`config.mk`:
```
export PLATFORM = asap7
export DESIGN_NAME = bf16_mul_issue_flat
export DESIGN_NICKNAME = d
export VERILOG_FILES = /design/src/rtl/bf16_pkg.sv /design/src/rtl/bf16_mul_issue_if.sv /design/src/rtl/bf16_sync_fifo.sv /design/src/rtl/bf16_mul_issue.sv /design/src/flat_wrapper.sv
export SDC_FILE = /design/constraint.sdc
export NUM_CORES = 1
export LEC_CHECK = 0
export BUFFER_PORTS_ARGS = -buffer_cell BUFx4_ASAP7_75t_R
export CAP_MARGIN = 20
export CORE_MARGIN = 1.2
export CORE_UTILIZATION = 40
export CORNER = TC
export DETAILED_ROUTE_END_ITERATION = 12
export SETUP_SLACK_MARGIN = 5.0
export SLEW_MARGIN = 30
export SYNTH_ARGS = -nofsm -noshare
export SYNTH_HDL_FRONTEND = slang
export SYNTH_SLANG_ARGS = --single-unit
```
`constraint.sdc`:
```
# times in ps, capacitances in fF
create_clock -name clk -period 340 [get_ports clk]
set_input_delay 51 -clock clk [delete_from_list [all_inputs] [get_ports clk]]
set_output_delay 51 -clock clk [all_outputs]
set_load 0.5 [all_outputs]
```
`src/rtl/bf16_pkg.sv`:
```
// bfloat16 field definitions and helpers shared by the issue stage and its testbench.
package bf16_pkg;

    localparam int         BF16_W       = 16;
    localparam int         EXP_W        = 8;
    localparam int         MANT_W       = 7;
    localparam logic [7:0] EXP_ALL_ONES = 8'hFF;
    localparam logic [7:0] EXP_ZERO     = 8'h00;

    typedef logic [BF16_W-1:0] bf16_t;

    typedef struct packed {
        bf16_t a;
        bf16_t b;
    } bf16_pair_t;

    function automatic logic bf16_sign(input bf16_t v);
        return v[BF16_W-1];
    endfunction

    function automatic logic [EXP_W-1:0] bf16_exp(input bf16_t v);
        return v[BF16_W-2 -: EXP_W];
    endfunction

    function automatic logic [MANT_W-1:0] bf16_mant(input bf16_t v);
        return v[MANT_W-1:0];
    endfunction

    // Zero/subnormal and inf/NaN share the two reserved exponent encodings.
    function automatic logic is_special(input logic [EXP_W-1:0] e);
        return (e == EXP_ALL_ONES) || (e == EXP_ZERO);
    endfunction

endpackage

```
`src/rtl/bf16_mul_issue_if.sv`:
```
// Streaming bundle of the issue stage: operand input, multiplier loop and product output.
interface bf16_mul_issue_if;
    import bf16_pkg::*;

    logic  in_flush;
    logic  in_valid;
    logic  in_ready;
    bf16_t in_A;
    bf16_t in_B;
    bf16_t mul_A;
    bf16_t mul_B;
    bf16_t mul_result;
    logic  out_valid;
    logic  out_ready;
    bf16_t out_result;

    modport slave (
        input  in_flush, in_valid, in_A, in_B, mul_result, out_ready,
        output in_ready, mul_A, mul_B, out_valid, out_result
    );

    modport master (
        output in_flush, in_valid, in_A, in_B, mul_result, out_ready,
        input  in_ready, mul_A, mul_B, out_valid, out_result
    );

endinterface

```
`src/rtl/bf16_sync_fifo.sv`:
```
// Synchronous FIFO with flush; callers only push when not full and pop when not empty.
module bf16_sync_fifo #(
    parameter int DEPTH = 4,
    parameter int WIDTH = 32,
    localparam int PTR_W = (DEPTH > 1) ? $clog2(DEPTH) : 1,
    localparam int CNT_BITS = PTR_W + 1
) (
    input  logic                clk,
    input  logic                rstn,
    input  logic                push,
    input  logic                pop,
    input  logic                flush,
    input  logic [WIDTH-1:0]    din,
    output logic [CNT_BITS-1:0] count,
    output logic [WIDTH-1:0]    head
);

    logic [WIDTH-1:0] mem [DEPTH];
    logic [PTR_W-1:0] wr_ptr;
    logic [PTR_W-1:0] rd_ptr;

    always_ff @(posedge clk) begin
        if (!rstn) begin
            wr_ptr <= '0;
            rd_ptr <= '0;
            count  <= '0;
        end else if (flush) begin
            wr_ptr <= '0;
            rd_ptr <= '0;
            count  <= '0;
        end else begin
            // DEPTH is a power of two, so pointer overflow is the modulo wrap.
            if (push) wr_ptr <= wr_ptr + 1'b1;
            if (pop)  rd_ptr <= rd_ptr + 1'b1;
            case ({push, pop})
                2'b10:   count <= count + 1'b1;
                2'b01:   count <= count - 1'b1;
                default: count <= count;
            endcase
        end
    end

    always_ff @(posedge clk) begin
        if (push) mem[wr_ptr] <= din;
    end

    assign head = mem[rd_ptr];

endmodule

```
`src/rtl/bf16_mul_issue.sv`:
```
// Issue/collect stage around the combinational bf16 multiplier: operand FIFO, output register, handshake.
// Optional delivery statistics are enabled by defining BF16_MUL_ISSUE_STATS_EN.
module bf16_mul_issue
    import bf16_pkg::*;
#(
    parameter int DEPTH = 4,
    parameter int CNT_W = 16
) (
    input  logic             clk,
    input  logic             rstn,
    bf16_mul_issue_if.slave  bus,
    output logic [CNT_W-1:0] out_issue_cnt,
    output logic [CNT_W-1:0] out_special_cnt
);

    localparam int PTR_W    = (DEPTH > 1) ? $clog2(DEPTH) : 1;
    localparam int CNT_BITS = PTR_W + 1;

    logic [CNT_BITS-1:0] count;
    bf16_pair_t          pair_in;
    bf16_pair_t          head;
    logic                push;
    logic                capture;
    logic                accept;
    bf16_t               res_p1;
    logic                vld_p1;

    assign pair_in      = {bus.in_A, bus.in_B};
    assign bus.in_ready = rstn && !bus.in_flush && (count != CNT_BITS'(DEPTH));
    assign push         = bus.in_valid && bus.in_ready;
    assign capture      = (count != '0) && (!vld_p1 || bus.out_ready);
    assign accept       = vld_p1 && bus.out_ready;

    bf16_sync_fifo #(
        .DEPTH (DEPTH),
        .WIDTH ($bits(bf16_pair_t))
    ) u_fifo (
        .clk   (clk),
        .rstn  (rstn),
        .push  (push),
        .pop   (capture),
        .flush (bus.in_flush),
        .din   (pair_in),
        .count (count),
        .head  (head)
    );

    assign bus.mul_A = head.a;
    assign bus.mul_B = head.b;

    // Stage p1: product register, refilled on the same edge it is accepted.
    always_ff @(posedge clk) begin
        if (!rstn) begin
            vld_p1 <= 1'b0;
            res_p1 <= '0;
        end else if (bus.in_flush) begin
            vld_p1 <= 1'b0;
        end else if (capture) begin
            vld_p1 <= 1'b1;
            res_p1 <= bus.mul_result;
        end else if (accept) begin
            vld_p1 <= 1'b0;
        end
    end

    assign bus.out_valid  = vld_p1;
    assign bus.out_result = res_p1;

`ifdef BF16_MUL_ISSUE_STATS_EN
    logic [CNT_W-1:0] issue_q;
    logic [CNT_W-1:0] special_q;

    // Counters survive flush; only reset clears them.
    always_ff @(posedge clk) begin
        if (!rstn) begin
            issue_q   <= '0;
            special_q <= '0;
        end else if (accept) begin
            if (issue_q != '1) issue_q <= issue_q + 1'b1;
            if (is_special(bf16_exp(res_p1)) && (special_q != '1))
                special_q <= special_q + 1'b1;
        end
    end

    assign out_issue_cnt   = issue_q;
    assign out_special_cnt = special_q;
`else
    assign out_issue_cnt   = '0;
    assign out_special_cnt = '0;
`endif

endmodule

```
`src/flat_wrapper.sv`:
```
// flat-port wrapper written by rule: the top's interface ports become plain ports
module bf16_mul_issue_flat import bf16_pkg::*;
#(
    parameter int DEPTH = 4,
    parameter int CNT_W = 16
)
  (clk, rstn, out_issue_cnt, out_special_cnt, bus_in_flush, bus_in_valid, bus_in_A, bus_in_B, bus_mul_result, bus_out_ready, bus_in_ready, bus_mul_A, bus_mul_B, bus_out_valid, bus_out_result);
  bf16_mul_issue_if bus_i ();
  input  logic clk;
  input  logic rstn;
  output logic [CNT_W-1:0] out_issue_cnt;
  output logic [CNT_W-1:0] out_special_cnt;
  input wire logic [$bits(bus_i.in_flush)-1:0] bus_in_flush;
  input wire logic [$bits(bus_i.in_valid)-1:0] bus_in_valid;
  input wire logic [$bits(bus_i.in_A)-1:0] bus_in_A;
  input wire logic [$bits(bus_i.in_B)-1:0] bus_in_B;
  input wire logic [$bits(bus_i.mul_result)-1:0] bus_mul_result;
  input wire logic [$bits(bus_i.out_ready)-1:0] bus_out_ready;
  output wire logic [$bits(bus_i.in_ready)-1:0] bus_in_ready;
  output wire logic [$bits(bus_i.mul_A)-1:0] bus_mul_A;
  output wire logic [$bits(bus_i.mul_B)-1:0] bus_mul_B;
  output wire logic [$bits(bus_i.out_valid)-1:0] bus_out_valid;
  output wire logic [$bits(bus_i.out_result)-1:0] bus_out_result;
  assign bus_i.in_flush = bus_in_flush;
  assign bus_i.in_valid = bus_in_valid;
  assign bus_i.in_A = bus_in_A;
  assign bus_i.in_B = bus_in_B;
  assign bus_i.mul_result = bus_mul_result;
  assign bus_i.out_ready = bus_out_ready;
  assign bus_in_ready = bus_i.in_ready;
  assign bus_mul_A = bus_i.mul_A;
  assign bus_mul_B = bus_i.mul_B;
  assign bus_out_valid = bus_i.out_valid;
  assign bus_out_result = bus_i.out_result;
  bf16_mul_issue #(.DEPTH(DEPTH), .CNT_W(CNT_W)) u_core (.clk(clk), .rstn(rstn), .bus(bus_i), .out_issue_cnt(out_issue_cnt), .out_special_cnt(out_special_cnt));
endmodule
```
`asap7_excerpts/config.mk`:
```
# Some lines of asap7/config.mk
# A value set with ?= is a default, which the design's own settings replace.
export DONT_USE_CELLS          = *x1p*_ASAP7* *xp*_ASAP7*
export DONT_USE_CELLS          += SDF* ICG*
export IO_PLACER_H             ?= M4
export IO_PLACER_V             ?= M5
export MIN_ROUTING_LAYER       ?= M2
export MIN_CLK_ROUTING_LAYER   ?= M4
export MAX_ROUTING_LAYER       ?= M7
```
`asap7_excerpts/tech.lef`:
```
# Some lines of asap7/lef/asap7_tech_1x_201209.lef
LAYER M1
  TYPE ROUTING ;
  DIRECTION VERTICAL ;
  PITCH 0.036 ;
  WIDTH 0.018 ;
END M1
LAYER M2
  TYPE ROUTING ;
  DIRECTION HORIZONTAL ;
  WIDTH 0.018 ;
  PITCH 0.045 0.036 ;
END M2
LAYER M3
  TYPE ROUTING ;
  DIRECTION VERTICAL ;
  PITCH 0.036 ;
  WIDTH 0.018 ;
END M3
LAYER M4
  TYPE ROUTING ;
  DIRECTION HORIZONTAL ;
  PITCH 0.048 ;
  WIDTH 0.024 ;
END M4
LAYER M5
  TYPE ROUTING ;
  DIRECTION VERTICAL ;
  PITCH 0.048 ;
  WIDTH 0.024 ;
END M5
LAYER M6
  TYPE ROUTING ;
  DIRECTION HORIZONTAL ;
  PITCH 0.064 ;
  WIDTH 0.032 ;
END M6
LAYER M7
  TYPE ROUTING ;
  DIRECTION VERTICAL ;
  PITCH 0.064 ;
  WIDTH 0.032 ;
  TYPE ROUTING ;
  DIRECTION VERTICAL ;
END M7
# Some lines of asap7/lef/asap7sc7p5t_28_R_1x_220121a.lef
SITE asap7sc7p5t
  CLASS CORE ;
  SIZE 0.054 BY 0.270 ;
END asap7sc7p5t
```
`asap7_excerpts/setRC.tcl`:
```
# Some lines of asap7/setRC.tcl
# Resistance in kohm and capacitance in fF, per um of wire. Final timing uses extracted values instead.
set_layer_rc -layer M2 -resistance 4.62311E-02 -capacitance 1.84542E-01
set_layer_rc -layer M3 -resistance 3.63251E-02 -capacitance 1.53955E-01
set_layer_rc -layer M4 -resistance 2.03083E-02 -capacitance 1.89434E-01
set_layer_rc -layer M5 -resistance 1.93005E-02 -capacitance 1.71593E-01
set_layer_rc -layer M6 -resistance 1.18619E-02 -capacitance 1.76146E-01
set_layer_rc -layer M7 -resistance 1.25311E-02 -capacitance 1.47030E-01
set_wire_rc -signal -resistance 3.23151E-02 -capacitance 1.73323E-01
set_wire_rc -clock -resistance 5.13971E-02 -capacitance 1.44549E-01
```
`asap7_excerpts/cells.lib`:
```
/* Parts of the Liberty data used for synthesis and timing (excerpt, values as in the source). It
   holds, for a selection of cell families, the type with the most total area after synthesis of the
   first run. Some cells of the worst setup path after layout of the first run are included. Some of
   that path's arcs have their delay table, with only the index points near the path's slews and
   loads. Of an arc's conditions, only those that set its delay on the path are kept. The other
   tables are samples, cut to their first index points. All files have the units and conditions of
   the first. Other cells, attributes and tables are omitted. */
/* asap7/lib/NLDM/asap7sc7p5t_AO_RVT_TT_nldm_211120.lib.gz */
library (asap7sc7p5t_AO_RVT_TT_nldm_211120) {
  delay_model : table_lookup;
  capacitive_load_unit (1,ff);
  leakage_power_unit : "1pW";
  time_unit : "1ps";
  voltage_unit : "1V";
  nom_temperature : 25;
  nom_voltage : 0.7;
  operating_conditions (PVT_0P7V_25C) {
    process : 1;
    temperature : 25;
    voltage : 0.7;
  }
  lu_table_template (delay_template_7x7_x1) {
    variable_1 : input_net_transition;
    variable_2 : total_output_net_capacitance;
  }
  power_lut_template (power_template_7x7_x1) {
    variable_1 : input_transition_time;
    variable_2 : total_output_net_capacitance;
  }
  cell (AO21x1_ASAP7_75t_R) {
    area : 0.08748;
    leakage_power () {
      value : 121.333;
    }
    pin (Y) {
      direction : output;
      function : "(A1 * A2) + (B)";
      timing () {
        related_pin : "B";
        timing_sense : positive_unate;
        timing_type : combinational;
        when : "(!A1 * A2)";
        cell_fall (delay_template_7x7_x1) {
          index_1 ("10, 20");
          index_2 ("0.72, 1.44");
          values ( \
            "22.0584, 25.1099", \
            "24.6174, 27.6486" \
          );
        }
      }
      internal_power () {
        related_pin : "B";
        when : "(!A1 * !A2)";
        rise_power (power_template_7x7_x1) {
          index_1 ("5, 10");
          index_2 ("0.72, 1.44");
          values ( \
            "0.101072, 0.105126", \
            "0.096912, 0.100737" \
          );
        }
      }
    }
    pin (A1) {
      direction : input;
      capacitance : 0.556025;
      rise_capacitance : 0.556025;
      fall_capacitance : 0.547479;
    }
    pin (A2) {
      direction : input;
      capacitance : 0.57002;
      rise_capacitance : 0.57002;
      fall_capacitance : 0.56961;
    }
    pin (B) {
      direction : input;
      capacitance : 0.570737;
      rise_capacitance : 0.56451;
      fall_capacitance : 0.570737;
    }
  }
}
/* asap7/lib/NLDM/asap7sc7p5t_INVBUF_RVT_TT_nldm_220122.lib.gz */
library (asap7sc7p5t_INVBUF_RVT_TT_nldm_211120) {
  lu_table_template (delay_template_7x7_x1) {
    variable_1 : input_net_transition;
    variable_2 : total_output_net_capacitance;
  }
  cell (BUFx12f_ASAP7_75t_R) {
    area : 0.26244;
    pin (Y) {
      direction : output;
      function : "A";
      timing () {
        related_pin : "A";
        timing_sense : positive_unate;
        timing_type : combinational;
        cell_rise (delay_template_7x7_x1) {
          index_1 ("20, 40, 80");
          index_2 ("11.52, 23.04");
          values ( \
            "22.7676, 27.2723", \
            "27.7024, 32.2982", \
            "34.5034, 39.1339" \
          );
        }
      }
    }
    pin (A) {
      direction : input;
      capacitance : 2.34288;
      rise_capacitance : 2.34288;
      fall_capacitance : 2.34141;
    }
  }
  cell (BUFx2_ASAP7_75t_R) {
    area : 0.0729;
    leakage_power () {
      value : 136.426;
    }
    pin (Y) {
      direction : output;
      function : "A";
    }
    pin (A) {
      direction : input;
      capacitance : 0.534279;
      rise_capacitance : 0.534279;
      fall_capacitance : 0.53423;
    }
  }
  cell (BUFx4_ASAP7_75t_R) {
    area : 0.10206;
    pin (Y) {
      direction : output;
      function : "A";
      timing () {
        related_pin : "A";
        timing_sense : positive_unate;
        timing_type : combinational;
        cell_fall (delay_template_7x7_x1) {
          index_1 ("10, 20");
          index_2 ("2.88, 5.76");
          values ( \
            "27.8941, 31.5193", \
            "31.4725, 35.1102" \
          );
        }
      }
    }
    pin (A) {
      direction : input;
      capacitance : 0.538751;
      rise_capacitance : 0.538751;
      fall_capacitance : 0.538594;
    }
  }
}
/* asap7/lib/NLDM/asap7sc7p5t_OA_RVT_TT_nldm_211120.lib.gz */
library (asap7sc7p5t_OA_RVT_TT_nldm_211120) {
  lu_table_template (delay_template_7x7_x1) {
    variable_1 : input_net_transition;
    variable_2 : total_output_net_capacitance;
  }
  cell (OA211x2_ASAP7_75t_R) {
    area : 0.11664;
    pin (Y) {
      direction : output;
      function : "(A1 * B * C) + (A2 * B * C)";
      timing () {
        related_pin : "B";
        timing_sense : positive_unate;
        timing_type : combinational;
        when : "(A1 * A2 * C)";
        cell_fall (delay_template_7x7_x1) {
          index_1 ("5, 10, 20");
          index_2 ("1.44, 2.88, 5.76");
          values ( \
            "35.09, 39.0991, 45.5272", \
            "36.8354, 40.8781, 47.2683", \
            "40.1358, 44.159, 50.5925" \
          );
        }
      }
    }
    pin (A1) {
      direction : input;
      capacitance : 0.488092;
      rise_capacitance : 0.483123;
      fall_capacitance : 0.488092;
    }
    pin (A2) {
      direction : input;
      capacitance : 0.516908;
      rise_capacitance : 0.516651;
      fall_capacitance : 0.516908;
    }
    pin (B) {
      direction : input;
      capacitance : 0.393812;
      rise_capacitance : 0.393812;
      fall_capacitance : 0.387549;
    }
    pin (C) {
      direction : input;
      capacitance : 0.404454;
      rise_capacitance : 0.404454;
      fall_capacitance : 0.395856;
    }
  }
}
/* asap7/lib/NLDM/asap7sc7p5t_SEQ_RVT_TT_nldm_220123.lib */
library (asap7sc7p5t_SEQ_RVT_TT_nldm_220123) {
  lu_table_template (delay_template_7x7) {
    variable_1 : input_net_transition;
    variable_2 : total_output_net_capacitance;
  }
  power_lut_template (passive_power_template_7x1) {
    variable_1 : input_transition_time;
  }
  cell (DFFHQNx1_ASAP7_75t_R) {
    area : 0.2916;
    leakage_power () {
      value : 229.737;
    }
    pin (QN) {
      direction : output;
      function : "IQN";
    }
    pin (CLK) {
      direction : input;
      capacitance : 0.474736;
      rise_capacitance : 0.474467;
      fall_capacitance : 0.474736;
      internal_power () {
        when : "(!D * !QN)";
        fall_power (passive_power_template_7x1) {
          index_1 ("5, 10");
          values ( \
            "0.573837, 0.570405" \
          );
        }
      }
    }
    pin (D) {
      direction : input;
      capacitance : 0.558822;
      rise_capacitance : 0.558822;
      fall_capacitance : 0.555706;
    }
    ff (IQN,IQNN) {
      clocked_on : "CLK";
      next_state : "!D";
    }
  }
  cell (DFFHQNx3_ASAP7_75t_R) {
    area : 0.32076;
    pin (QN) {
      direction : output;
      function : "IQN";
      timing () {
        related_pin : "CLK";
        timing_sense : non_unate;
        timing_type : rising_edge;
        cell_rise (delay_template_7x7) {
          index_1 ("5, 10, 20");
          index_2 ("1.44, 2.88");
          values ( \
            "59.8873, 64.6211", \
            "61.6532, 66.4006", \
            "64.8877, 69.6204" \
          );
        }
      }
    }
    pin (CLK) {
      direction : input;
      capacitance : 0.475262;
      rise_capacitance : 0.475262;
      fall_capacitance : 0.474992;
    }
    pin (D) {
      direction : input;
      capacitance : 0.55868;
      rise_capacitance : 0.55868;
      fall_capacitance : 0.555974;
    }
    ff (IQN,IQNN) {
      clocked_on : "CLK";
      next_state : "!D";
    }
  }
}
/* asap7/lib/NLDM/asap7sc7p5t_SIMPLE_RVT_TT_nldm_211120.lib.gz */
library (asap7sc7p5t_SIMPLE_RVT_TT_nldm_211120) {
  lu_table_template (delay_template_7x7_x1) {
    variable_1 : input_net_transition;
    variable_2 : total_output_net_capacitance;
  }
  cell (NAND2x2_ASAP7_75t_R) {
    area : 0.1458;
    pin (Y) {
      direction : output;
      function : "(!A) + (!B)";
      timing () {
        related_pin : "B";
        timing_sense : negative_unate;
        timing_type : combinational;
        cell_fall (delay_template_7x7_x1) {
          index_1 ("20, 40");
          index_2 ("1.44, 2.88, 5.76");
          values ( \
            "10.3667, 13.2746, 17.8812", \
            "13.0418, 17.0663, 23.338" \
          );
        }
      }
    }
    pin (A) {
      direction : input;
      capacitance : 1.92205;
      rise_capacitance : 1.92205;
      fall_capacitance : 1.84754;
    }
    pin (B) {
      direction : input;
      capacitance : 2.03952;
      rise_capacitance : 2.03814;
      fall_capacitance : 2.03952;
    }
  }
}
```
* Word level (Yosys, flattened, before mapping) *
Memories as Yosys holds them, arrays and structs flattened. A register that Yosys moved wholly into a read port is not among the register bits.
Cells that the tools add are included.

storage, ports and cells
  register bits after elaboration = 24
  bits in latches = 0
  memory bits (writable) = 128
  memory bits (read-only) = 0
  bits of input ports = 53
  output and inout port bits = 82
  logic and storage cells = 35
  memories = 1

memories
  name               depth  width  read ports  clocked after Yosys merged registers in  write ports  line                  text
  u_core.u_fifo.mem  4      32     1           1                                        1            bf16_sync_fifo.sv:18  logic [WIDTH-1:0] mem [DEPTH];

operators by class
  $add $sub $neg = 4
  multipliers = 0
  divide/modulo/power cells = 0
  $lt $le $gt $ge = 0
  eq/ne operators = 3
  shift operators = 0
  multiplexer cells = 7
  bitwise logic cells = 2
  reductions and logical operators = 13

operators with widths
  cell                 number
  $pmux 3 s2           1
  $logic_and 1x1->1    5
  $add 2x1->2 const B  2
  $mux 1               4
  $mux 2               2
  $reduce_bool 2->1    2
  $add 3x1->3 const B  1
  $ne 3x3->1 const B   1
  $reduce_bool 3->1    1
  $sub 3x1->3 const B  1
  $eq 2x1->1 const B   1
  $eq 2x2->1 const B   1
  $logic_not 1->1      2
  $not 1->1            2
  $reduce_and 2->1     1
  $reduce_or 2->1      1
  $logic_or 1x1->1     1

* Depth between registers and ports, before layout *
Gate-level depths: netlist of the first run.

  word-level depth = 6
  gate-level depth with buffers = 8

* Hierarchy *
A second synthesis of the first run with hierarchy kept.

unflattened totals
  cell total of the unflattened synthesis = 823
  area, all modules = 105.501 um^2

by module, submodules not included
  module          instances  cells each  area an instance (um^2)
  bf16_sync_fifo  1          704         91.898
  bf16_mul_issue  1          119         13.603

* Worst setup path after synthesis of the first run *
OpenSTA, ideal clock, no wires.

  kind = register to register
  start point = reg u_core.u_fifo.count[0]
  end point = mem u_core.u_fifo.mem[0][10]
  arrival = 234.4 ps
  data required time = 320.0 ps
  path slack = 85.6 ps
  cell stages (with the launch flop) = 8
  path buffers = 2
  clock period less this slack = 254.4 ps
  path through = DFFHQNx1 > AND2x4 > AO211x2 > INVx3 > BUFx12f > BUFx3 > AND4x1 > AO21x1

between the ends
  longest elaborated chain between the ends = 5

ends and longest elaborated chain
  what                          line                  text
  start, declared               bf16_sync_fifo.sv:14  output logic [CNT_BITS-1:0] count,
  start signal, assigned        bf16_sync_fifo.sv:36  2'b10: count <= count + 1'b1;
  start signal, assigned        bf16_sync_fifo.sv:37  2'b01: count <= count - 1'b1;
  start signal, assigned        bf16_sync_fifo.sv:38  default: count <= count;
  $ne 3x3->1                    bf16_mul_issue.sv:29  assign bus.in_ready = rstn && !bus.in_flush && (count != CNT_BITS'(DEPTH));
  $logic_and 1x1->1             bf16_mul_issue.sv:29
  $logic_and 1x1->1             bf16_mul_issue.sv:30  assign push = bus.in_valid && bus.in_ready;
  $mux 1                        bf16_sync_fifo.sv:44  if (push) mem[wr_ptr] <= din;
  $mux 1 (implied by the code)  bf16_sync_fifo.sv:44
  end, declared                 bf16_sync_fifo.sv:18

Every way passes these cells.

* Use of the excerpt's cells after synthesis of the first run *
instances and area
  cell              number  area (um^2)
  DFFHQNx1          154     44.906
  AO21x1            191     16.709
  BUFx2             104     7.582
  OA211x2           49      5.715
  BUFx12f           2       0.525
  other types (24)  414     33.403
  all cells         914     108.840

* Slew, load and delay along the final worst setup path of the first run *
Extracted parasitics: loads include the wires, and delays are computed at the effective capacitance, not at the whole load.

start of the path
  kind = register to output
  clock arrival at the launching flip-flop = 83.2 ps

arcs
  cell      timing arc  edge in and out  input wire delay (ps)  slew at the input (ps)  fanout  output load (fF)  cell delay (ps)
  DFFHQNx3  CLK -> QN   rise -> rise     0.0                    15.7                    1       2.61              67.3
  BUFx12f   A -> Y      rise -> rise     0.3                    27.3                    8       17.69             25.9
  BUFx16f   A -> Y      rise -> rise     3.8                    23.4                    19      26.13             27.8
  NAND2x2   B -> Y      rise -> fall     5.6                    29.4                    1       0.43              9.2
  OA211x2   B -> Y      fall -> fall     0.0                    10.2                    1       0.92              35.4
  AO21x1    B -> Y      fall -> fall     0.1                    13.5                    1       0.67              22.7
  BUFx4     A -> Y      fall -> fall     0.1                    11.1                    1       0.64              25.5

end of the path
  arrival = 307.0 ps
  data required time = 289.0 ps
  path slack = -18.0 ps

==> metrics list, run 1 <==
- Status: complete, but fails checks
- The checks that failed: setup timing.
- Setup violations remaining at the end of the flow were counted as 32.
* Fin. Hold Viols: 0
- Synthesis handed over a netlist of 914 instances.
* Clock sink total: 154
- The synthesized design contains 154 register bits.
- CTS Root Buffer Type: BUFx4_ASAP7_75t_R
- Inserted Diodes: 0
* Critical Path Sink Type: primary output
- In the final layout, the multi-input gates occupy 48.0 µm².
- Of all nets on the critical path, the largest fanout is 19.
- Boundary Pins: 135
- Max Slew Vio Count: 0
- Core occupancy in the finished layout: 47.1%
- Final worst-path setup slack: -18.0 ps
* Final TNS setup: -375 ps
- The die covers 357 µm².
- Detail-routed net length per standard cell: 2.30 µm
* Adder-Cell Fraction of Synth Area: 0%
- Based on the critical path, the design can be clocked at up to 2790 MHz.
* Aggregate routed wire length: 2.57 mm
* Final cycle utilization of the critical path: 105%
- 1st-iter DRT viols: 281
- Routed vias/inst: 7.39
- Buffers inserted during clock tree synthesis total 17.
- At the pin with the least slew margin, the transition time is 143 ps.
* Max_slew headroom: 55.3%
- Path class of the lowest-slack min-delay path: in -> reg
* Maximum clock path buffer count: 2
* Row count: 60
- For this run, the detailed router's first-pass iteration total came to 4.
* Top post-synthesis cells by area: DFFHQNx1_ASAP7_75t_R, AO21x1_ASAP7_75t_R, BUFx2_ASAP7_75t_R, AND5x1_ASAP7_75t_R, INVx1_ASAP7_75t_R
* Warnings, synthesis: 1
- The post-route netlist has 23.8% of its cells at a drive strength greater than 1.
* M2 Routed Length: 1.05 mm
* Critical path required time: 289 ps
- The detailed router placed 8264 vias in this run.
- The wire-length estimate of the detail-placed layout is 1.48 mm.
* Top cell type's share of synthesized area: 41.3%
- Start-to-end type of the worst setup path: reg -> out
* Routed Antenna Nets: 0
- The total area inside the core boundary comes to 266 µm².
- Summed over all cells, the static leakage comes to 124 nW.
* Share of the synthesized area in compound gates (AO/OA/AOI/OAI): 22.4%
- Initial Utilization: 40.9%
- Number of max-cap violations: 0
- Die Y-Extent: 18.9 µm
- Wire length of the first global-routing pass: 3.92 mm
* Level count of the clock H-tree: 4
* Wire length on M3: 1.18 mm
* Clock tree from TritonCTS: done
* Port-buffer cells: 102
- Global route total overflow: 0
- Clock skew on the completed layout was measured at 7.09 ps.
- Clock-pin slew was measured on the worst setup and hold paths at 16 ps.
- Clk Latency, worst-skew pair: 86 ps
- Unique masters post-synth: 29
- The setup check on the worst reg-to-reg path leaves a slack of 63 ps.
- For this design the ratio of total power to cell area is 10100 nW/µm².
- Leading area contributor after synthesis: DFFHQNx1_ASAP7_75t_R
* FILL cells: 1403
- STA puts the critical path data arrival time at 307 ps.
* Hold buffers post-CTS: 0
* X dimension of the die: 18.9 µm
- Sequential share of the synthesized area: 41.3%
- The most used flip-flop cell after synthesis is DFFHQNx1_ASAP7_75t_R.
- Entering global routing, the biggest net connects 61 pins.
* Total routing resource utilization after global routing: 8.44%
- Setup repair after global routing could not meet its margin everywhere.
- After detailed routing, the M4 layer carries 258 µm of wire.
- Synthesized-area fraction occupied by and/or/nand/nor cells: 21.6%
- Timing analysis after detailed placement gives a worst setup slack of 41.1 ps.
- Highest signal layer in the routed design: M5
- Max rail drop VDD: 3640 µV
- Cell area after technology mapping: 109 µm²
- The worst setup path is launched from a register.
- Placed cell count: 1077
- The area growth from synthesis to layout is 15.1%.
- By area, the combinational part of the netlist is dominated by compound AO/OA/AOI/OAI gates.
- Final weighted congestion in routability-driven placement: 0.530
* Post-layout nets: 1039
- Worst hold-check slack: 5.44 ps
- Total DRC errors in the routed layout: 0
- Vias in the first global route: 7529
- Xor-xnor portion of the synthesized cell area: 0.147%
* Mean instance size in the synthesized netlist: 0.119 µm²
- Area of all sequential standard cells: 44.9 µm²
- After the flow finishes, the layout carries non-filler instances totaling 1119.
- Counting flops with an async set or reset pin after synthesis yields a share of 0%.
- Fin crit period: 358 ps
-- cells in the mapped netlist, types with 2 or more instances --
cell                    n
BUFx3_ASAP7_75t_R       9
NAND2x1_ASAP7_75t_R    48
AND4x1_ASAP7_75t_R     64
AND5x1_ASAP7_75t_R     64
OR3x1_ASAP7_75t_R       4
NOR2x1_ASAP7_75t_R     35
AOI21x1_ASAP7_75t_R     4
AOI211x1_ASAP7_75t_R    2
BUFx2_ASAP7_75t_R     104
BUFx12f_ASAP7_75t_R     2
AO21x1_ASAP7_75t_R    191
AND2x2_ASAP7_75t_R      4
AND3x1_ASAP7_75t_R      8
OA211x2_ASAP7_75t_R    49
INVx1_ASAP7_75t_R     152
OA21x2_ASAP7_75t_R      4
OR4x1_ASAP7_75t_R       4
BUFx6f_ASAP7_75t_R      2
DFFHQNx1_ASAP7_75t_R  154
-- what timing repair did --
item,in CTS,in global routing
setup endpoints to repair,33,33
setup buffers,2,2
cloned,5,1
pin swaps,1,0
gates resized for setup,30,0
-- registers in the layout, summed over array words and instances, names as in the netlist, named ones only --
name                   cells
u_core.u_fifo.rd_ptr       2
u_core.u_fifo.count        3
u_core.bus.out_result     16
u_core.u_fifo.mem        128
u_core.u_fifo.wr_ptr       2
u_core.bus.out_valid       1
-- logic make-up (layout without fill, tap and decap cells) --
logic type,count (synthesis),after routing
buffers and inverters,270,324
AO/OA/AOI/OAI,254,254
other,1,32
AND/OR/NAND/NOR,234,234
XOR/XNOR,1,1
flip-flops,154,154
-- worst paths after layout --
path,start,cells past startpoint,endpoint
worst min-delay path,bus_mul_result[1],2,u_core.bus.out_result[1]$_SDFFE_PN0P_
worst max-delay path,register,6,bus_mul_A[10]
worst max register to register,u_core.u_fifo.count[1]$_SDFFE_PP0P_,6,u_core.u_fifo.mem[1][23]$_DFFE_PP_
worst min register to register,u_core.u_fifo.mem[0][14]$_DFFE_PP_,1,u_core.u_fifo.mem[0][14]$_DFFE_PP_
-- report_power, final --
part | switching (W) | leakage (nW) | internal (W) | total [W]
clock network | 0.000206 | 6.76 | 0.000264 | 0.000469
logic | 0.0000777 | 82.5 | 0.000109 | 0.000186
registers | 0.0000157 | 34.3 | 0.000592 | 0.000608
total | 0.000299 | 124 | 0.000965 | 0.00126
-- critical path, stage by stage, from the launching register on --
cell and delay (ps):
DFFHQNx3_ASAP7_75t_R 67, BUFx12f_ASAP7_75t_R 26, BUFx16f_ASAP7_75t_R 28, NAND2x2_ASAP7_75t_R 9, OA211x2_ASAP7_75t_R 35, AO21x1_ASAP7_75t_R 23
BUFx4_ASAP7_75t_R 25
-- per-stage QoR --
step	area (µm²)	total power, W
global placement	118	0.000809
finish	125	0.00126
detailed placement	118	0.000809
CTS	125	0.00127
floorplan	110	0.000747
global route	125	0.00130
-- metal layers --
layer | vias up | track usage (%)
M2 | 4443 | 19.7
M6 | 0 | 0
M4 | 87 | 3.25
M5 | 0 | 2.23
M3 | 491 | 16.1
M7 | - | 0
M1 | 3243 | -
-- cell type report --
cell class | count | area share, %
Sequential cell | 154 | 35.9
Tap cell | 120 | 2.79
Timing Repair Buffer | 138 | 12.5
Inverter | 153 | 5.43
Timing Repair inverter | 1 | 0.0698
Multi-Input combinational cell | 489 | 38.3
Tie cell | 32 | 1.12
Clock buffer | 27 | 3.55
Clock inverter | 5 | 0.314
-- cells in the final DEF (no fill, tap or decap), types with 2 or more instances in the layout --
cell / count
NAND2x1_ASAP7_75t_R: 47
BUFx4_ASAP7_75t_R: 97
AND2x2_ASAP7_75t_R: 4
BUFx16f_ASAP7_75t_R: 2
INVx3_ASAP7_75t_R: 5
AND3x1_ASAP7_75t_R: 8
BUFx12f_ASAP7_75t_R: 5
DFFHQNx1_ASAP7_75t_R: 153
BUFx6f_ASAP7_75t_R: 9
AO21x1_ASAP7_75t_R: 191
OR4x1_ASAP7_75t_R: 4
NOR2x1_ASAP7_75t_R: 35
OR3x1_ASAP7_75t_R: 4
BUFx2_ASAP7_75t_R: 6
BUFx3_ASAP7_75t_R: 19
AND5x1_ASAP7_75t_R: 64
OA21x2_ASAP7_75t_R: 4
TIELOx1_ASAP7_75t_R: 32
BUFx10_ASAP7_75t_R: 19
BUFx4f_ASAP7_75t_R: 7
AOI21x1_ASAP7_75t_R: 4
AND4x1_ASAP7_75t_R: 64
AOI211x1_ASAP7_75t_R: 2
INVx1_ASAP7_75t_R: 150
OA211x2_ASAP7_75t_R: 49
Power figures use the tool's default switching activity.
==> run 2, diff against run 1 <==
--- a/config.mk
+++ b/config.mk
@@ -8,11 +8,14 @@
 export BUFFER_PORTS_ARGS = -buffer_cell BUFx4_ASAP7_75t_R
 export CAP_MARGIN = 20
 export CORE_MARGIN = 1.2
-export CORE_UTILIZATION = 40
+export CORE_UTILIZATION = 50
 export CORNER = TC
 export DETAILED_ROUTE_END_ITERATION = 12
+export PLACE_DENSITY = 0.73
 export SETUP_SLACK_MARGIN = 5.0
 export SLEW_MARGIN = 30
 export SYNTH_ARGS = -nofsm -noshare
 export SYNTH_HDL_FRONTEND = slang
+export SYNTH_HIERARCHICAL = 1
+export SYNTH_MINIMUM_KEEP_SIZE = 0
 export SYNTH_SLANG_ARGS = --single-unit
==> run 2 against run 1 <==
Effect of this change:
- the run still ends with setup timing unresolved
- non-clock buffer count grew 22
- register-to-register slack lost 47 ps
- area after synthesis shrank 3.1%
- via count shrank 17%
- utilization grew 12 points
- worst hold slack gained 7.0 ps
- routed wire length shrank 26%
- die area shrank 20%
- clock power grew 8.5%
- largest power group unchanged
- count of clock-buffer cells in the layout shrank 2
- fmax grew 0.29%
- final area shrank 2.4%
==> metrics list, run 2 <==
* Level count of the clock H-tree: 4
- After routing the design area is 122 µm².
- The post-route netlist has 36.1% of its cells at a drive strength greater than 1.
- The library cell used most frequently in the layout, excluding fill and tap cells, is NOR2x1_ASAP7_75t_R.
* Most frequently used cell type in the post-synthesis netlist: NOR2x1_ASAP7_75t_R
* Clock input transition at the sequential cells of the worst setup and hold paths: 16 ps
- Launching element type of the critical path: register
* CTS Root Buffer Type: BUFx4_ASAP7_75t_R
- X dimension of the die: 16.9 µm
* Static Leakage: 122 nW
- A synthesized cell averages 0.128 µm².
- Power density normalized to cell area: 12400 nW/µm²
* Commonest cells after routing, fill and taps aside: NOR2x1_ASAP7_75t_R, DFFHQNx1_ASAP7_75t_R, AO21x1_ASAP7_75t_R
- Detail-routed net length per standard cell: 1.79 µm
- Detailed-router iteration count before antenna repair: 4
- Inserted Diodes: 0
- Critical path fanouts, max: 18
- At the end of routability-driven placement, the weighted congestion stood at 0.514.
- For the pin with the worst max-slew slack, the measured transition is 116 ps.
- The detailed router placed 6881 vias in this run.
- Path class of the lowest-slack min-delay path: in -> reg
- From synthesis to final layout, the design area changed by 15.9%.
- The final critical path takes up 105% of the cycle.
* Top post-synthesis cells by area: DFFHQNx1_ASAP7_75t_R, NOR2x1_ASAP7_75t_R, AO21x1_ASAP7_75t_R, AO21x2_ASAP7_75t_R, OA211x2_ASAP7_75t_R
- The synthesized design spends more area on one cell type than any other, namely DFFHQNx1_ASAP7_75t_R.
- Max-cap violations in this run came to 0.
- Maximum number of pins on one net before global-route repair: 65
- 1st-iter DRT viols: 200
- For this run, the number of Yosys warnings is 34.
* Setup slack at placement: 25.6 ps
* Status: complete, but fails checks
- DPL Wire Length: 1.20 mm
* Failing checks: setup timing
- The register with the most flip-flops in the layout has 128 of them.
- Most common flop cell mapped by yosys: DFFHQNx1_ASAP7_75t_R
- Counting instances in the post-synthesis netlist gives the leading cell types as NOR2x1_ASAP7_75t_R, DFFHQNx1_ASAP7_75t_R, AO21x1_ASAP7_75t_R.
- From bottom edge to top edge, the die measures 16.9 µm.
- TritonCTS created 17 clock buffers.
* Data arrival, critical path: 306 ps
- The cell area that synthesis handed to floorplanning was 106 µm².
- After detailed routing, the number of vias per cell comes to 6.49.
- Global routing used 8.18% of the available tracks.
- CTS saw 154 sinks.
- Setup violations remaining at the end of the flow were counted as 32.
- Placed Instance Area: 113 µm²
- The number of hold violations in the final report came to 0.
- Post-layout nets: 998
- The floorplan step defined a die boundary enclosing 286 µm².
- Setup repair after global routing could not meet its margin everywhere.
- Max_slew headroom: 63.7%
- Clock tree from TritonCTS: done
- Critical path required time: 289 ps
* Maximum clock path buffer count: 2
- Top cell type's share of synthesized area: 42.6%
- Clk Latency, worst-skew pair: 83 ps
* Wire length of the first global-routing pass: 3.08 mm
- The count of nets left with antenna violations once routing finished came out at 0.
- Initial Utilization: 50.9%
- Aggregate routed wire length: 1.90 mm
- Cell count after synthesis: 823
* Global route total overflow: 0
* Fmax achieved: 2800 MHz
* Final worst-path setup slack: -16.9 ps
- Core occupancy in the finished layout: 59.0%
- Max Slew Vio Count: 0
- For this run, design rule violations remaining after detail routing come to 0.
- Worst setup skew after layout: 5.16 ps
* FF+latch count, synth: 154
- Max rail drop VDD: 3610 µV
* Vias in the first global route: 6702
- Port buffering added 102 buffers.
- Ranked by flip-flop count, first place goes to u_core/u_fifo/mem.
- The critical path in this run is classified as reg -> out.
- Standard cell core area: 207 µm²
- Sequential share of the synthesized area: 42.6%
- The synthesized netlist contains 29 unique library cells.
* Critical Path Sink Type: primary output
* Boundary Pins: 135
- Counting I/O delays and the setup requirement, the final critical path takes 357 ps.
- Counting flops with an async set or reset pin after synthesis yields a share of 0%.
- Row count: 53
[run 2: kinds of logic (layout without fill, tap and decap cells)]
| kind of cell | Yosys count | in the layout | synth area share, % |
|---|---|---|---|
| buf+inv | 181 | 282 | 13.3 |
| xor+xnor | 3 | 3 | 0.456 |
| simple gates | 233 | 233 | 20.1 |
| compound gates | 251 | 251 | 23.5 |
| other cells | 1 | 32 | 0.0415 |
| flops | 154 | 154 | 42.6 |
[run 2: stage by stage]
step	TNS, ps	hold slack [ps]	power [W]	instances
floorplan	0	53.6	0.000911	854
global placement	0	63.5	0.00101	993
detailed placement	0	63.5	0.00101	993
CTS	-338	0.194	0.00152	1059
global route	-640	9.94	0.00155	1061
finish	-291	12.5	0.00151	1061
[run 2: path summary, 6_finish.rpt]
kind                                                      startpoint                                endpoint  slack, ps  cells after the start
worst max-delay path                                        register                           bus_mul_B[15]        -17                      6
worst max register to register   u_core/u_fifo/count[1]$_SDFFE_PP0P_      u_core/u_fifo/mem[3][15]$_DFFE_PP_         17                      8
worst min-delay path                              bus_mul_result[14]  u_core/bus.out_result[14]$_SDFFE_PN0P_         12                      4
worst min register to register  u_core/u_fifo/rd_ptr[1]$_SDFFE_PP0P_                                register         65                      2
[run 2: where the power goes]
part | leakage, nW | switching, W | internal [W] | total (W)
Clock | 7.79 | 0.000200 | 0.000309 | 0.000509
Sequential | 33.8 | 0.0000397 | 0.000632 | 0.000672
Combinational | 80.0 | 0.000117 | 0.000216 | 0.000333
Total | 122 | 0.000356 | 0.00116 | 0.00151
[run 2: final cells by class]
type	instances	area (µm²)
Fill cell	1117	84.8
Multi-Input combinational cell	487	46.5
Sequential cell	154	44.9
Timing Repair Buffer	160	16.9
Clock buffer	25	5.03
Inverter	93	4.10
Tap cell	106	3.09
Tie cell	32	1.40
Clock inverter	4	0.292
[run 2: repair_timing]
action / in CTS / in global routing
hold endpoints to repair: 50 / 4
setup buffers: 3 / 0
setup endpoints to repair: 32 / 32
resized for setup: 18 / 0
gates cloned: 4 / 0
hold buffers: 30 / 2
[run 2: per-layer routing]
| layer | GRT usage, % | routed length [µm] | up-vias | part of all wire, % |
|---|---|---|---|---|
| M6 | 0 | 0 | 0 | 0 |
| M1 | - | - | 2858 | - |
| M2 | 18.4 | 778 | 3596 | 41 |
| M4 | 3.16 | 164 | 89 | 8.6 |
| M3 | 15.7 | 871 | 338 | 46 |
| M7 | 0 | 0 | - | 0 |
| M5 | 2.89 | 86 | 0 | 4.5 |
[run 2: critical path, cell delays in order, from the launching register on]
cell and delay [ps]:
DFFHQNx3_ASAP7_75t_R 71, BUFx6f_ASAP7_75t_R 24, BUFx16f_ASAP7_75t_R 24, NAND2x1_ASAP7_75t_R 11, OA211x2_ASAP7_75t_R 35, AO21x1_ASAP7_75t_R 26
BUFx4_ASAP7_75t_R 27
==> run 3, diff against run 2 <==
==> constraint.sdc (replaced) <==
# times in ps, capacitances in fF
create_clock -name clk -period 439 [get_ports clk]
set_input_delay 65.85 -clock clk [delete_from_list [all_inputs] [get_ports clk]]
set_output_delay 65.85 -clock clk [all_outputs]
set_load 0.5 [all_outputs]
==> run 3 against run 2 <==
Effect of this change:
- the flow now finishes without violations
- final cell count is 4.3% lower
- first-iteration DRC count is 26% lower
- global-route usage is 0.66 points lower
- die area stayed put
- sequential share of layout area is 1.3 points higher
- sequential power is 23% lower
- count of clock-buffer cells in the layout is 4 lower
- largest power group unchanged
==> metrics list, run 3 (synthesized netlist as in run 2, its figures left out) <==
* Status: completed
* Die Footprint: 286 µm²
* Critical path endpoint: bus_mul_B[9]
* Routed vias/inst: 6.47
* PostCTS Resize Cnt: 0
- GRT busiest layer: M2
- Flip-flop count of the largest register after layout: 128
- Register with the most flip-flops: u_core/u_fifo/mem
* 1st-iter DRT viols: 149
- The H-tree generated during clock tree synthesis spans 4 levels.
- Syn-to-layout area delta: 11.8%
- Setup slack on the worst reg-to-reg path comes out at 87 ps.
- CP max-delay cell: DFFHQNx3_ASAP7_75t_R
- Global routing used 16.8% of the available M2 tracks.
- CTS Root Buffer Type: BUFx4_ASAP7_75t_R
* Worst setup skew after layout: 5.02 ps
- Data on the critical path is required at its endpoint by 373 ps.
- Fmax achieved: 2400 MHz
* Number of max-cap violations: 0
- Measured against its own limit, the worst slew margin works out to 46.7%.
* Design internal power: 0.000901 W
* Setup repair after global routing missed its margin: false
- Share of total power consumed by net switching: 24.8%
* Path class of the lowest-slack min-delay path: in -> reg
- Launching element type of the critical path: register
* Data arrival, critical path: 350 ps
- Initial Utilization: 50.9%
* Reg-to-Reg Start: u_core/u_fifo/count[1]$_SDFFE_PP0P_
* Port-buffer cells: 102
- The worst-case IR drop observed on VDD is 3250 µV.
* Maximum clock path buffer count: 2
- Summed over all cells, the static leakage comes to 112 nW.
- Summed over all failing endpoints, the final setup total negative slack is 0 ps.
- Part of the power in combinational logic: 20.7%
* Global route total overflow: 0
* Detail-routed net length per standard cell: 1.73 µm
- The max-slew violation count was 0.
* Clock input transition at the sequential cells of the worst setup and hold paths: 18 ps
- Vias post-DR: 6568
* Aggregate routed wire length: 1.75 mm
- Entering global routing, the biggest net connects 81 pins.
- In this design, the largest share of critical-path delay is due to compound AO/OA/AOI/OAI gates.
* Start-to-end type of the worst setup path: reg -> out
- Global routing used 3.55% of the available M4 tracks.
- Depth of the critical timing path with buffers and inverters included: 4
- Number of cells on the worst reg-to-reg path: 7
- Row count: 53
- TritonCTS built the clock tree.
* Final weighted congestion in routability-driven placement: 0.513
* Proportion of power drawn by flip-flops and latches: 43.3%
- Total DRC errors in the routed layout: 0
- Non-filler cells in the finished layout: 1015
* Clock sink total: 154
- For this design the ratio of total power to cell area is 10200 nW/µm².
- Traced cell by cell, the critical path runs through BUFx6f > OA211x2 > AO21x1 > BUFx4.
- Critical Path Sink Type: primary output
* Commonest cells after routing, fill and taps aside: NOR2x1_ASAP7_75t_R, DFFHQNx1_ASAP7_75t_R, AO21x1_ASAP7_75t_R
- Core occupancy in the finished layout: 57.0%
* Worst flop-to-flop path endpoint: u_core/u_fifo/mem[1][26]$_DFFE_PP_
- Detailed-router iteration count before antenna repair: 4
- Standard cell core area: 207 µm²
- Critical path fanouts, max: 80
* Post-layout nets: 949
* Hold path cells: 2
* Largest stage delay on the critical path: 71 ps
* DPL Wire Length: 1.12 mm
* Hold buffers post-CTS: 0
- Fin crit period: 416 ps
- The via count of the first global-routing pass came to 6240.
* Die Y-Extent: 16.9 µm
* X dimension of the die: 16.9 µm
- Worst Path Buf+Inv: 2
- Boundary Pins: 135
- Total routing resource utilization after global routing: 7.52%
* Share of post-route cells with drive strength above 1: 32.9%
- For the pin with the worst max-slew slack, the measured transition is 170 ps.
* Post-route cell area: 118 µm²
- Psw: 0.000298 W
- Setup violations remaining at the end of the flow were counted as 0.
* Final cycle utilization of the critical path: 94.8%
- Clock latency on the worst-skew pair, taken at its later pin, is 83 ps.
- GRT M3 Usage: 13.8%
- Placed Instance Area: 111 µm²
- Inserted Diodes: 0
- The number of hold violations in the final report was 0.
- Most frequent standard cell in the layout excluding fill and tap cells: NOR2x1_ASAP7_75t_R
- Clock network fraction of total power: 36.0%
* Total CTS buffers: 17
* Routed Antenna Nets: 0
* Placed cell count: 981
- The first global-routing pass estimated 2.82 mm of wire.
* Setup Fix Bufs, Post-CTS: 0
[run 3: cell count changes in the layout (fill, tap and decap cells not counted), sizes merged]
cell,delta
BUF,-53
CKINVDC,+2
INV,+5
[run 3: power by group through the flow]
stage | Clock [W] | Combinational, W | Sequential, W
6_report | 0.000431 | 0.000249 | 0.000519
5_1_grt | 0.000449 | 0.000263 | 0.000521
4_1_cts | 0.000435 | 0.000250 | 0.000519
3_5_place_dp | 0 | 0.000249 | 0.000533
3_3_place_gp | 0 | 0.000248 | 0.000533
2_1_floorplan | 0 | 0.000175 | 0.000531
[run 3: routing by layer]
layer,part of all wire [%],wire [µm]
M5,5.0,88
M2,41,722
M3,45,783
M7,0,0
M4,8.9,156
M6,0,0
[run 3: worst reg2reg max path, stage delays in order, from the launching register on]
cell and delay, ps:
DFFHQNx1_ASAP7_75t_R 65, INVx1_ASAP7_75t_R 32, OR2x2_ASAP7_75t_R 28, OA211x2_ASAP7_75t_R 26, AND2x2_ASAP7_75t_R 34, AND3x4_ASAP7_75t_R 92, NOR2x1_ASAP7_75t_R 41, AO21x1_ASAP7_75t_R 28
[run 3: layout make-up]
type | instances | area [µm²]
sequential | 154 | 44.9
clock inverter | 11 | 1.55
tie | 32 | 1.40
multi-input combinational | 487 | 46.5
timing repair buffer | 111 | 11.5
tap | 106 | 3.09
inverter | 93 | 4.10
clock buffer | 21 | 4.88
fill | 1108 | 89.1
[run 3: through the flow]
step,worst slack [ps],power [W],hold WS [ps]
finish,22.8,0.00120,11.7
CTS,5.95,0.00120,10.7
floorplan,123,0.000705,60.4
global route,16.1,0.00123,7.95
detailed placement,94.2,0.000782,63.7
global placement,97.5,0.000781,64.2
[run 3: worst min-delay path by stage]
stage	start	to
after floorplan	u_core/u_fifo/count[2]$_SDFFE_PP0P_	u_core/u_fifo/count[2]$_SDFFE_PP0P_
after global placement	u_core/u_fifo/count[2]$_SDFFE_PP0P_	u_core/u_fifo/count[2]$_SDFFE_PP0P_
after detailed placement	u_core/u_fifo/count[2]$_SDFFE_PP0P_	u_core/u_fifo/count[2]$_SDFFE_PP0P_
after CTS	bus_in_A[13]	u_core/u_fifo/mem[1][29]$_DFFE_PP_
after global routing	bus_in_B[6]	u_core/u_fifo/mem[1][6]$_DFFE_PP_
final	bus_in_B[6]	u_core/u_fifo/mem[1][6]$_DFFE_PP_
